<file path="src/rtl/mem_arbiter.sv">
// Two-port to one-memory arbiter for the CPU's fetch and data ports.
// Data wins contention unless fetch has been passed over STARVE_LIMIT times in a row.
// Hung accesses are aborted after TIMEOUT cycles and flagged on bus_err.
module mem_arbiter #(
  parameter int unsigned STARVE_LIMIT = 4,
  parameter int unsigned TIMEOUT      = 255
) (
  input  logic        clk,
  input  logic        rst,
  // instruction-fetch port
  input  logic        if_req,
  input  logic [31:0] if_addr,
  output logic [31:0] if_rdata,
  output logic        if_ready,
  // data port
  input  logic        d_req,
  input  logic        d_we,
  input  logic [31:0] d_addr,
  input  logic [31:0] d_wdata,
  output logic [31:0] d_rdata,
  output logic        d_ready,
  // unified memory
  output logic        m_req,
  output logic        m_we,
  output logic [31:0] m_addr,
  output logic [31:0] m_wdata,
  input  logic [31:0] m_rdata,
  input  logic        m_ack,
  // status
  output logic        bus_err,
  output logic        cpu_stall
);

  localparam logic [3:0] StarveMax = 4'(STARVE_LIMIT);
  localparam logic [7:0] TmoMax    = 8'(TIMEOUT);

  typedef enum logic [1:0] {
    StIdle,
    StBusyI,
    StBusyD,
    StDone
  } state_e;

  state_e      state_q, state_d;
  logic [3:0]  starve_q, starve_d;
  logic [7:0]  tmo_q, tmo_d;

  logic        m_req_q, m_req_d;
  logic        m_we_q, m_we_d;
  logic [31:0] m_addr_q, m_addr_d;
  logic [31:0] m_wdata_q, m_wdata_d;
  logic [31:0] if_rdata_q, if_rdata_d;
  logic [31:0] d_rdata_q, d_rdata_d;
  logic        if_ready_q, if_ready_d;
  logic        d_ready_q, d_ready_d;
  logic        bus_err_q, bus_err_d;

  logic        grant_d;
  logic        grant_i;
  logic        busy;

  // Arbitration: data has priority unless fetch is pending and has hit the starvation limit.
  always_comb begin
    grant_d = 1'b0;
    grant_i = 1'b0;
    if (d_req && !(if_req && (starve_q == StarveMax))) begin
      grant_d = 1'b1;
    end else if (if_req) begin
      grant_i = 1'b1;
    end
  end

  assign busy = (state_q == StBusyI) || (state_q == StBusyD);

  // Next-state and registered-output logic.
  always_comb begin
    state_d    = state_q;
    starve_d   = starve_q;
    tmo_d      = tmo_q;
    m_req_d    = m_req_q;
    m_we_d     = m_we_q;
    m_addr_d   = m_addr_q;
    m_wdata_d  = m_wdata_q;
    if_rdata_d = if_rdata_q;
    d_rdata_d  = d_rdata_q;
    if_ready_d = 1'b0;
    d_ready_d  = 1'b0;
    bus_err_d  = 1'b0;

    unique case (state_q)
      StIdle: begin
        if (grant_d) begin
          state_d   = StBusyD;
          tmo_d     = 8'd0;
          m_req_d   = 1'b1;
          m_we_d    = d_we;
          m_addr_d  = d_addr;
          m_wdata_d = d_wdata;
          // Only a data grant that actually passes over a waiting fetch counts.
          if (!if_req) begin
            starve_d = 4'd0;
          end else if (starve_q < StarveMax) begin
            starve_d = starve_q + 4'd1;
          end
        end else if (grant_i) begin
          state_d   = StBusyI;
          tmo_d     = 8'd0;
          starve_d  = 4'd0;
          m_req_d   = 1'b1;
          m_we_d    = 1'b0;
          m_addr_d  = if_addr;
          m_wdata_d = 32'h0;
        end
      end

      StBusyI, StBusyD: begin
        // An ack in the timeout cycle still counts as a clean completion.
        if (m_ack || (tmo_q == TmoMax)) begin
          state_d   = StDone;
          m_req_d   = 1'b0;
          m_we_d    = 1'b0;
          m_addr_d  = 32'h0;
          m_wdata_d = 32'h0;
          bus_err_d = !m_ack;
          if (state_q == StBusyI) begin
            if_ready_d = 1'b1;
            if_rdata_d = m_ack ? m_rdata : 32'h0;
          end else begin
            d_ready_d = 1'b1;
            if (!m_we_q) begin
              d_rdata_d = m_ack ? m_rdata : 32'h0;
            end
          end
        end else begin
          tmo_d = tmo_q + 8'd1;
        end
      end

      StDone: begin
        state_d = StIdle;
      end

      default: begin
        state_d = StIdle;
      end
    endcase
  end

  // FSM state register.
  always_ff @(posedge clk or posedge rst) begin
    if (rst) begin
      state_q <= StIdle;
    end else begin
      state_q <= state_d;
    end
  end

  // Counters and output registers; reset abandons any access in flight.
  always_ff @(posedge clk or posedge rst) begin
    if (rst) begin
      starve_q   <= 4'd0;
      tmo_q      <= 8'd0;
      m_req_q    <= 1'b0;
      m_we_q     <= 1'b0;
      m_addr_q   <= 32'h0;
      m_wdata_q  <= 32'h0;
      if_rdata_q <= 32'h0;
      d_rdata_q  <= 32'h0;
      if_ready_q <= 1'b0;
      d_ready_q  <= 1'b0;
      bus_err_q  <= 1'b0;
    end else begin
      starve_q   <= starve_d;
      tmo_q      <= busy || (state_d != StIdle) ? tmo_d : 8'd0;
      m_req_q    <= m_req_d;
      m_we_q     <= m_we_d;
      m_addr_q   <= m_addr_d;
      m_wdata_q  <= m_wdata_d;
      if_rdata_q <= if_rdata_d;
      d_rdata_q  <= d_rdata_d;
      if_ready_q <= if_ready_d;
      d_ready_q  <= d_ready_d;
      bus_err_q  <= bus_err_d;
    end
  end

  assign m_req    = m_req_q;
  assign m_we     = m_we_q;
  assign m_addr   = m_addr_q;
  assign m_wdata  = m_wdata_q;
  assign if_rdata = if_rdata_q;
  assign d_rdata  = d_rdata_q;
  assign if_ready = if_ready_q;
  assign d_ready  = d_ready_q;
  assign bus_err  = bus_err_q;

  // Freeze the pipeline while any request is outstanding and not completing this cycle.
  assign cpu_stall = (if_req & ~if_ready_q) | (d_req & ~d_ready_q);

endmodule

</file>
<file path="config.mk">
export PLATFORM = asap7
export DESIGN_NAME = mem_arbiter
export DESIGN_NICKNAME = d
export VERILOG_FILES = /design/src/rtl/mem_arbiter.sv
export SDC_FILE = /design/constraint.sdc
export NUM_CORES = 1
export LEC_CHECK = 0
export BUFFER_PORTS_ARGS = -buffer_cell BUFx4_ASAP7_75t_R
export CAP_MARGIN = 10
export CORE_ASPECT_RATIO = 0.9
export CORE_MARGIN = 3
export CORE_UTILIZATION = 45
export CORNER = TC
export DETAILED_ROUTE_END_ITERATION = 8
export PLACE_DENSITY = 0.72
export SLEW_MARGIN = 20
export SYNTH_ARGS = -nofsm -noshare
export SYNTH_HDL_FRONTEND = slang
export SYNTH_SLANG_ARGS = --single-unit
</file>
<file path="constraint.sdc">
# times in ps, capacitances in fF
create_clock -name clk -period 650 [get_ports clk]
set_input_delay 97.5 -clock clk [delete_from_list [all_inputs] [get_ports clk]]
set_output_delay 97.5 -clock clk [all_outputs]
set_load 1 [all_outputs]
</file>
**Word level (Yosys, flattened, before mapping)**

Cells that the tools add are included.

- Eq/ne operators: 11
- Reductions and logical operators: 17
- Muxes and demuxes: 39
- $add $sub $neg: 2
- Bitwise gates (word level): 7
- Order comparisons: 1

Operator list:

| kind | count |
|---|---|
| 32-bit two-way mux | 6 |
| 32-bit one-hot mux with 2 select lines | 2 |
| 8-bit two-way mux | 4 |
| 1-bit two-way mux | 16 |
| 4-bit two-way mux | 4 |
| 8-bit one-hot mux with 2 select lines | 1 |
| 3-bit AND reduction | 4 |
| 8-bit by 1-bit adder with 8-bit output, second input constant | 1 |
| 8-bit == test, second input constant | 1 |
| 2-bit two-way mux | 3 |
| 3-bit != test, second input constant | 2 |
| 2-bit one-hot mux with 3 select lines | 1 |
| 2-bit nonzero test | 3 |
| 4-bit by 1-bit adder with 4-bit output, second input constant | 1 |
| 2-bit == test, second input constant | 2 |
| 4-bit by 3-bit == test with 1-bit output, second input constant | 1 |
| 4-bit by 3-bit less-than comparator with 1-bit output, second input constant | 1 |
| 4-bit != test, second input constant | 1 |
| 1-bit inverter | 4 |
| 1-bit one-hot mux with 2 select lines | 2 |
| 4-bit AND reduction | 1 |
| 1-bit logical OR | 3 |
| 3-bit by 1-bit != test with 1-bit output, second input constant | 1 |
| 3-bit by 2-bit != test with 1-bit output, second input constant | 1 |
| 8 further kinds | 11 |

- Register bits after elaboration: 147
- Bits of input ports: 134
- Output and inout port bits: 134

**Depth between registers and ports, before layout**

Gate-level depths: netlist of run 1.

- Depth after elaboration: 12
- Mapped depth: 6
- Mapped depth without buffers: 4

**Worst setup path before layout of run 1**

No wires, ideal clock.

- Path kind: in2out
- From: in if_req
- To: out cpu_stall
- Data required time: 552.5 ps
- Arrival time: 184.4 ps
- Buffers on the path: 2
- Stages: 3
- Setup slack: 368.1 ps
- Path through: BUFx2 BUFx2 AO22x1

- Word-level cells in the longest chain between the ends: 2

RTL lines:

| element | line | text |
|---|---|---|
| start, declared | 11 | `input logic if_req,` |
| 1-bit AND | 198 | `assign cpu_stall = (if_req & ~if_ready_q) \| (d_req & ~d_ready_q);` |
| 1-bit OR | 198 |  |
| end, declared | 31 | `output logic cpu_stall` |

Every way passes these cells.

**Worst setup path after layout of run 1**

- From: reg state_q[0]
- To: reg if_rdata_q[11], in the netlist if_rdata[11]

- Word-level cells in the longest chain between the ends: 3
- Elaborated cells between the ends (all ways): 4

RTL lines:

| element | line | text |
|---|---|---|
| start, declared | 44 | `state_e state_q, state_d;` |
| start signal, assigned | 152 | `state_q <= StIdle;` |
| start signal, assigned | 154 | `state_q <= state_d;` |
| 2-bit == test or 2-bit by 1-bit == test with 1-bit output (tied branches) | 90, 125 |  |
| 2-bit OR reduction | 90 | `unique case (state_q)` |
| 3-bit AND reduction (no line) (*) | -- |  |
| end signal, assigned | 179 | `if_rdata_q <= if_rdata_d;` |
| end, declared | 52 | `logic [31:0] if_rdata_q, if_rdata_d;` |

Mark *: on every way between the ends. The rest lies on a longest branch, timed or not.
A chain may end at the register's enable or synchronous reset.

==> metrics, run 1 <==
status completed; Starting Density 45.86%; H-tree Lvls 4; Final Hold Viols 0; Slew HR between 20 and 25%; share of cells above drive strength 1 33.39%; Warnings, synthesis 1; drt total wl about 3400 µm; most common cell in the synthesized netlist DFFASRHQNx1; GRT Util Overall 8.660%; placed cell area between 100 and 150 µm²; largest net degree at the start of global routing 85; Finished Layout Cells roughly 1200; P per Cell Area ~9000 nW/µm²; Vias/cell around 7.6; placed cells 1173; DP Wirelength ~2500 µm; final worst path period need ~360 ps; Leakage Power a little over 100 nW; post-synth cell types 29; antenna cell count 0; worst-margin pin slew around 240 ps; FF+latch area about 56 µm²; clock sink count around 150; GP Congestion between 0.5 and 0.6; row count 53; max-cap viol count 0; nets@finish approximately 1200; I/O pins approximately 270; per-cell routed wire length 2.825 µm; Synth Cell Area 106.0 µm²; Design Power roughly 1.3 mW; first-pass GRT wire length 4930 µm; reg2reg end if_rdata[11]; WP data required between 700 and 800 ps; Pins Over Slew Limit 0; Mapped Cells between 700 and 800; Root Buffer BUFx4; I/O Buffers around 270; Die ar. 455.9 µm²; Pre-antenna DRT Iters 4; Hold Path Stages 2; area of the multi-input gates 37.79 µm²; initial DRC count between 300 and 400; DR DRC count 0; synth top area cells DFFASRHQNx1 (53%), AO32x1 (14%), INVx1 (6.0%); Yosys top cell area share a little over half; Crit Path Max Fanout 34; CP Class reg2reg; clock transition at the registers of the reported paths 19 ps; dpl ws around 190 ps; Setup crit start kind register; Layout area overhead 35.80%; fill count around 1200; CTS Hold Bufs 0; most frequent cells after synthesis DFFASRHQNx1 (147), INVx1 (145), AO32x1 (129); hold endpoint m_wdata[26]; maximum vdd ir drop 0.003109 V; element type at the critical path end register; Synth Register Bits around 150; cell taking the most area after synthesis DFFASRHQNx1; reg2reg path depth 4; CP arrival between 400 and 500 ps; Worst R2R Setup Slack between 200 and 300 ps; Worst-Skew Late Latency 85 ps; FFs w/ async S/R, synth 100.0%; Longest Clk Path Bufs 2; Final Cycle Share 55.28%; die width around 22 µm; Hold Crit Class in2reg; CTS tree done; Core Region 231.0 µm²; slack of the critical path about 290 ps; TNS Setup 0 ps; post-CTS resize count 0; clk_skew 7.573 ps; Inserted Clock Buffers 17; Die Height 20.56 µm; vias in the first global route just over 8000; Post-CTS Setup Inserts 0; DRT antenna net count 0; fmax 2783 MHz; HP Start d_wdata[26]; worst flop-to-flop path startpoint state_q[0]; Seq/Total Area, Yosys between 50% and 60%; RSZ-0062 raised after global routing no; Worst Setup SP state_q[0]; final setup fails 0; Main synth FF type DFFASRHQNx1; global route overflow 0; vias 9198; final standard cell area without fillers 143.9 µm²; average size of a mapped cell between 0.1 and 0.15 µm²
[cell usage in the layout, fill, tap and decap left out, types with 2 or more instances in the layout]
cell          count
AO32x1          129
TIEHIx1         147
OA211x2          35
OR4x1            35
OR2x2             2
INVx5             4
BUFx3             8
BUFx8             2
BUFx6f            4
NOR2x1            2
OR5x1             2
AND3x1           71
OAI21x1           6
BUFx10           16
AND2x2            5
BUFx4           268
INVx6             2
NAND2x2           3
OA21x2            5
NAND2x1           2
INVx1           144
AO21x1            9
CKINVDCx5p33      4
INVx4             2
DFFASRHQNx1     147
AND4x1           35
XOR2x2            3
[metal layers]
| layer | vias to the layer above | global-route usage [%] | routed length [µm] |
|---|---|---|---|
| M1 | 3245 | - | - |
| M2 | 4968 | 15.94 | 982 |
| M3 | 802 | 15.23 | 1486 |
| M4 | 183 | 7.458 | 646 |
| M5 | 0 | 4.601 | 297 |
| M6 | 0 | 0 | 0 |
| M7 | - | 0 | 0 |
[per-stage QoR]
| step | util (%) | hold slack (ps) |
|---|---|---|
| after floorplan | - | 60.49 |
| after global placement | 59.52 | 63.76 |
| after detailed placement | 59.52 | 65.91 |
| after CTS | 62.09 | 34.11 |
| after global routing | 62.28 | 31.06 |
| final | 62.28 | 37.42 |
[flip-flops by register name, indices dropped and copies added (netlist names), 2 cells and up]
register	flops
m_addr	32
m_wdata	32
state_q	2
if_rdata	32
d_rdata	32
starve_q	4
tmo_q	8
[critical path, stage by stage, from the launching register on]
cell and delay, ps:
DFFASRHQNx1 95, INVx1 37, AND2x2 65, NAND2x2 81, AO32x1 47
[power by group]
part,internal (mW),switching [mW]
Combinational,0.303,0.303
Sequential,0.393,0.0380
Clock,0.131,0.122
[layout make-up]
cell class                 count  share of cell area [%]
clock buffer                  19                   2.584
sequential                   147                   38.72
tap                          106                   2.148
inverter                     145                   4.438
clock inverter                13                   1.550
timing repair buffer         279                   19.83
multi-input combinational    352                   26.26
tie                          147                   4.468
[logic make-up (layout without fill, tap and decap cells)]
group	Yosys count	in the layout	share of synthesized area, %
AND/OR/NAND/NOR	160	160	14.53
AO/OA/AOI/OAI	188	188	20.53
XOR/XNOR	4	4	0.6054
buffers and inverters	219	456	11.71
flip-flops	147	147	52.59
other	1	147	0.04128
[worst max path at each step]
stage	cells after the start	end	slack (ps)
after floorplan	1	bus_err	154
after detailed placement	4	m_addr[16]	185
after CTS	4	m_addr[16]	272
after global placement	4	m_addr[14]	187
final	4	if_rdata[11]	291
after global routing	6	d_rdata[26]	278
No activity file was read; power rests on OpenSTA's default activity.
==> inputs of run 2 (changes only) <==
==> constraint.sdc (replaced) <==
# times in ps, capacitances in fF
create_clock -name clk -period 380 [get_ports clk]
set_input_delay 57 -clock clk [delete_from_list [all_inputs] [get_ports clk]]
set_output_delay 57 -clock clk [all_outputs]
set_load 1 [all_outputs]
==> run 2 against run 1 <==
Clock-buffer cell count down 1; critical path type unchanged; sequential power up 71%; wire length up 2.3%; fmax up 18%; die area unchanged; register-to-register slack worse by 220 ps; worst setup slack worse by 220 ps; power up 72%; worst hold slack worse by 27 ps.
==> metrics, run 2 (synthesized netlist as in run 1, its figures left out) <==
Layout area overhead 41.04% (was 35.80%); Vias/cell 7.449 (was 7.614); most common cell after layout, fill and taps aside BUFx4 (unchanged); row count 53 (unchanged); P per Cell Area 14860 nW/µm² (was 8961 nW/µm²); element type at the critical path end register (unchanged); Final Hold Viols 0 (unchanged); global route overflow 0 (unchanged); largest net degree at the start of global routing 68 (was 85); first-pass GRT wire length 5083 µm (was 4930 µm); DP Wirelength 2533 µm (was 2459 µm); final standard cell area without fillers 149.5 µm² (was 143.9 µm²); per-cell routed wire length 2.727 µm (was 2.825 µm); Slew HR 48.36% (was 24.36%); H-tree Lvls 4 (unchanged); WP data required 456 ps (was 714 ps); Crit Path Max Fanout 34 (unchanged); placed cell area 138.6 µm² (was 137.5 µm²); DR DRC count 0 (unchanged); Worst-Skew Late Latency 85 ps (about the same); DRT antenna net count 0 (unchanged); Final Cycle Share 80.33% (was 55.28%); I/O Buffers 267 (unchanged); GP Congestion 0.5514 (was 0.5426); CTS tree done (unchanged); Core Region 231.0 µm² (unchanged); final worst path period need 305.3 ps (was 359.4 ps); Die ar. 455.9 µm² (unchanged); GRT Util Overall 8.893% (was 8.660%); clock sink count 147 (unchanged); Leakage Power 107.8 nW (was 102.8 nW); vias in the first global route 8442 (was 8196); reg2reg path depth 4 (unchanged); most frequent cells in the layout BUFx4 (268), DFFASRHQNx1 (147), TIEHIx1 (147) (unchanged); Die Height 20.56 µm (unchanged); Pins Over Slew Limit 0 (unchanged); Root Buffer BUFx4 (unchanged); share of cells above drive strength 1 37.53% (was 33.39%); antenna cell count 0 (unchanged); Longest Clk Path Bufs 2 (unchanged); Hold Crit Class in2reg (unchanged); clock transition at the registers of the reported paths 17 ps (was 19 ps); Inserted Clock Buffers 17 (unchanged); die width 22.18 µm (unchanged); max-cap viol count 0 (unchanged); RSZ-0062 raised after global routing no (unchanged); Hold Path Stages 3 (was 2); Starting Density 45.86% (unchanged); Setup crit start kind register (unchanged); CP Class reg2reg (unchanged); final setup fails 0 (unchanged); maximum vdd ir drop 0.004525 V (was 0.003109 V); drt total wl 3493 µm (was 3413 µm); nets@finish 1297 (was 1223); status completed (unchanged); I/O pins 268 (unchanged); vias 9542 (was 9198); post-CTS resize count 0 (unchanged); clk_skew 5.945 ps (was 7.573 ps); fmax 3276 MHz (was 2783 MHz); initial DRC count 416 (was 346); worst-margin pin slew 165.3 ps (was 242.1 ps); CP arrival 381 ps (was 423 ps); Pre-antenna DRT Iters 4 (unchanged); TNS Setup 0 ps (unchanged)
[run 2: worst max-delay path, stage by stage, from the launching register on]
cell and delay, ps:
DFFASRHQNx1 80, OR4x1 52, OAI21x1 51, NAND2x2 55, AO32x1 50
[run 2: per-stage QoR]
step	utilization (%)	std cells	power (mW)	hold WS [ps]	setup slack, ps
2_1_floorplan	-	865	1.374	60.49	121.8
3_3_place_gp	59.99	1184	1.793	64.71	84.41
3_5_place_dp	59.99	1184	1.801	64.70	84.16
4_1_cts	63.65	1248	2.230	0.9523	78.02
5_1_grt	64.69	1281	2.305	4.778	66.09
6_report	64.69	1281	2.221	10.13	74.73
[run 2: layer usage]
layer | global-route usage (%) | up-vias | routed length, µm
M6 | 0 | 0 | 0
M4 | 6.911 | 195 | 626
M7 | 0 | - | 0
M3 | 15.93 | 817 | 1566
M5 | 4.798 | 2 | 295
M2 | 16.64 | 5136 | 1004
M1 | - | 3392 | -
[run 2: worst paths after layout]
| check | start | to | slack [ps] |
|---|---|---|---|
| worst max-delay path | tmo_q[0] | if_rdata[11] | 75 |
| worst min-delay path | m_ack | bus_err | 10 |
| worst max register to register | tmo_q[0] | if_rdata[11] | 75 |
| worst min register to register | tmo_q[7] | tmo_q[7] | 64 |
| max in group asynchronous | rst | m_wdata[18] | 234 |
| min in group asynchronous | rst | if_rdata[26] | 19 |
[run 2: layout make-up]
type | count | area (µm²)
well taps | 106 | 3.091
clock buffers | 18 | 3.572
multi-input cells | 352 | 37.79
fillers | 1232 | 81.59
flip-flops and latches | 147 | 55.72
tie cells | 147 | 6.430
inverters | 145 | 6.386
repair buffers | 353 | 33.99
clock inverters | 13 | 2.479
[run 2: what timing repair did]
item | in CTS | in global routing
hold buffers | 33 | 33
setup buffers | 0 | 0
hold endpoints to repair | 33 | 66
[run 2: power by group]
part	switching [mW]	internal, mW	total, mW
logic	0.526	0.530	1.06
registers	0.0660	0.673	0.739
clock network	0.208	0.218	0.426
==> inputs of run 3 (changes only) <==
==> constraint.sdc (replaced) <==
# times in ps, capacitances in fF
create_clock -name clk -period 310 [get_ports clk]
set_input_delay 46.5 -clock clk [delete_from_list [all_inputs] [get_ports clk]]
set_output_delay 46.5 -clock clk [all_outputs]
set_load 1 [all_outputs]
==> run 3 against run 2 <==
Worst hold slack worse by 5.7 ps; power grew 24%; sequential share of layout area fell by 0.99 points.
==> metrics, run 3 (synthesized netlist as in run 1, its figures left out) <==
final worst path period need 300.2 ps (was 305.3 ps); Starting Density 45.86% (unchanged); Flop pwr share 32.8% (was 33.3%); row count 53 (unchanged); nets@finish 1345 (was 1297); maximum vdd ir drop 0.006851 V (was 0.004525 V); fmax 3331 MHz (was 3276 MHz); Post-CTS Setup Inserts 0 (unchanged); Design Power 2.757 mW (was 2.221 mW); status completed (unchanged); DRT antenna net count 0 (unchanged); DR DRC count 0 (unchanged); Hold Path Stages 3 (unchanged); CTS tree done (unchanged); GP Congestion 0.5550 (was 0.5514); initial DRC count 382 (was 416); largest net degree at the start of global routing 68 (unchanged); max-cap viol count 0 (unchanged); Hold Crit Class in2reg (unchanged); grt M3 use 16.55% (was 15.93%); element type at the critical path end register (unchanged); Final Cycle Share 96.83% (was 80.33%); M4 Usage GRT 6.279% (was 6.911%); Vias/cell 7.438 (was 7.449); I/O pins 268 (unchanged); fill count 1214 (was 1232); Slew HR 51.48% (was 48.36%); vias in the first global route 8899 (was 8442); slack of the critical path 9.813 ps (was 74.73 ps); final setup fails 0 (unchanged); Longest Clk Path Bufs 2 (unchanged); RSZ-0062 raised after global routing no (unchanged); Die ar. 455.9 µm² (unchanged); clock transition at the registers of the reported paths 20 ps (was 17 ps); drt total wl 3576 µm (was 3493 µm); M4 WL 594 µm (was 626 µm); DP Wirelength 2547 µm (was 2533 µm); P per Cell Area 17950 nW/µm² (was 14860 nW/µm²); Layout area overhead 44.90% (was 41.04%); die width 22.18 µm (unchanged); reg2reg path depth 4 (unchanged); Inserted Clock Buffers 17 (unchanged); worst flop-to-flop path startpoint tmo_q[1] (was tmo_q[0]); Worst R2R Setup Slack 10 ps (was 75 ps); first-pass GRT wire length 5170 µm (was 5083 µm); clk_skew 10.37 ps (was 5.945 ps); Leakage Power 112.1 nW (was 107.8 nW); Net Sw Frac 36.36% (was 36.03%); gr busiest metal M2 (unchanged); HP Start m_rdata[26] (was m_ack); Pre-antenna DRT Iters 4 (unchanged); GRT Util Overall 9.024% (was 8.893%); dpl ws 17.46 ps (was 84.16 ps); most frequent cells in the layout BUFx4 (268), DFFASRHQNx1 (147), TIEHIx1 (147) (unchanged); M3 wire length 1624 µm (was 1566 µm); Die Height 20.56 µm (unchanged); I/O Buffers 267 (unchanged); clock sink count 147 (unchanged); Setup crit start kind register (unchanged); antenna cell count 0 (unchanged); share of cells above drive strength 1 40.03% (was 37.53%); switching pwr 1.002 mW (was 0.8001 mW); Clock Power Share 19.4% (was 19.2%); worst-margin pin slew 155.3 ps (was 165.3 ps); global route overflow 0 (unchanged); CP Class reg2reg (unchanged); Pint 1.754 mW (was 1.421 mW); vias 9892 (was 9542); CP arrival 376 ps (was 381 ps); H-tree Lvls 4 (unchanged); Final Hold Viols 0 (unchanged); WP data required 386 ps (was 456 ps); most common cell after layout, fill and taps aside BUFx4 (unchanged); grt M2 use 17.06% (was 16.64%); Crit Path Max Fanout 34 (unchanged); TNS Setup 0 ps (unchanged); Pins Over Slew Limit 0 (unchanged); Core Region 231.0 µm² (unchanged); combinational power share 47.8% (was 47.5%); Root Buffer BUFx4 (unchanged); Worst-Skew Late Latency 89 ps (was 85 ps); reg2reg end if_rdata[8] (was if_rdata[11]); per-cell routed wire length 2.689 µm (was 2.727 µm); hold endpoint d_rdata[26] (was bus_err); Util after Layout 66.45% (was 64.69%); wl on M2 1050 µm (was 1004 µm)
==> run 3: per-stage QoR <==
| stage | hold slack (ps) | std cells | cell area [µm²] |
|---|---|---|---|
| CTS | 0.1109 | 1300 | 151.4 |
| global route | 0.2470 | 1330 | 153.5 |
| detailed placement | 64.81 | 1193 | 139.5 |
| floorplan | 52.80 | 865 | 112.4 |
| finish | 4.462 | 1330 | 153.5 |
| global placement | 62.67 | 1193 | 139.5 |
==> run 3: critical path: stages (launching register included) <==
cell and delay [ps]:
DFFASRHQNx1 76, OR4x1 51, OAI21x1 49, NAND2x2 57
AO32x1 51
==> run 3: area by class of cell <==
class	instances	area [µm²]	area share (%)
inverter	145	6.386	4.159
clock buffer	18	3.441	2.241
multi-input combinational	352	37.79	24.61
sequential	147	55.72	36.29
clock inverter	14	2.945	1.918
timing repair buffer	401	37.73	24.58
tap	106	3.091	2.013
tie	147	6.430	4.188
==> run 3: metal layers <==
metal	share of wire (%)	vias up
M6	0	0
M2	29	5296
M4	17	211
M3	45	892
M1	-	3489
M5	8.6	4
M7	0	-
==> run 3: how the worst max path moves through the flow <==
| stage | from | to | slack (ps) | cells past startpoint |
|---|---|---|---|---|
| floorplan | tmo_q[0] | if_rdata[17] | 52 | 5 |
| global placement | tmo_q[1] | if_rdata[5] | 21 | 4 |
| detailed placement | tmo_q[1] | if_rdata[8] | 17 | 4 |
| CTS | tmo_q[1] | if_rdata[8] | 12 | 4 |
| global route | tmo_q[1] | if_rdata[10] | 0.8 | 4 |
| finish | tmo_q[1] | if_rdata[8] | 10 | 4 |
==> run 3: timing repair <==
| action | 4_1_cts | 5_1_grt |
|---|---|---|
| setup endpoints to repair | 0 | 11 |
| endpoints found under the hold margin | 136 | 31 |
| hold buffers | 75 | 30 |
| gates resized for setup | 0 | 0 |
==> run 3: power groups by stage <==
stage               clock network, mW  logic (mW)  registers, mW
floorplan                           0       0.780          0.905
global placement                    0        1.29          0.914
detailed placement                  0        1.30          0.917
CTS                             0.539        1.32          0.905
global route                    0.556        1.39          0.915
finish                          0.535        1.32          0.904
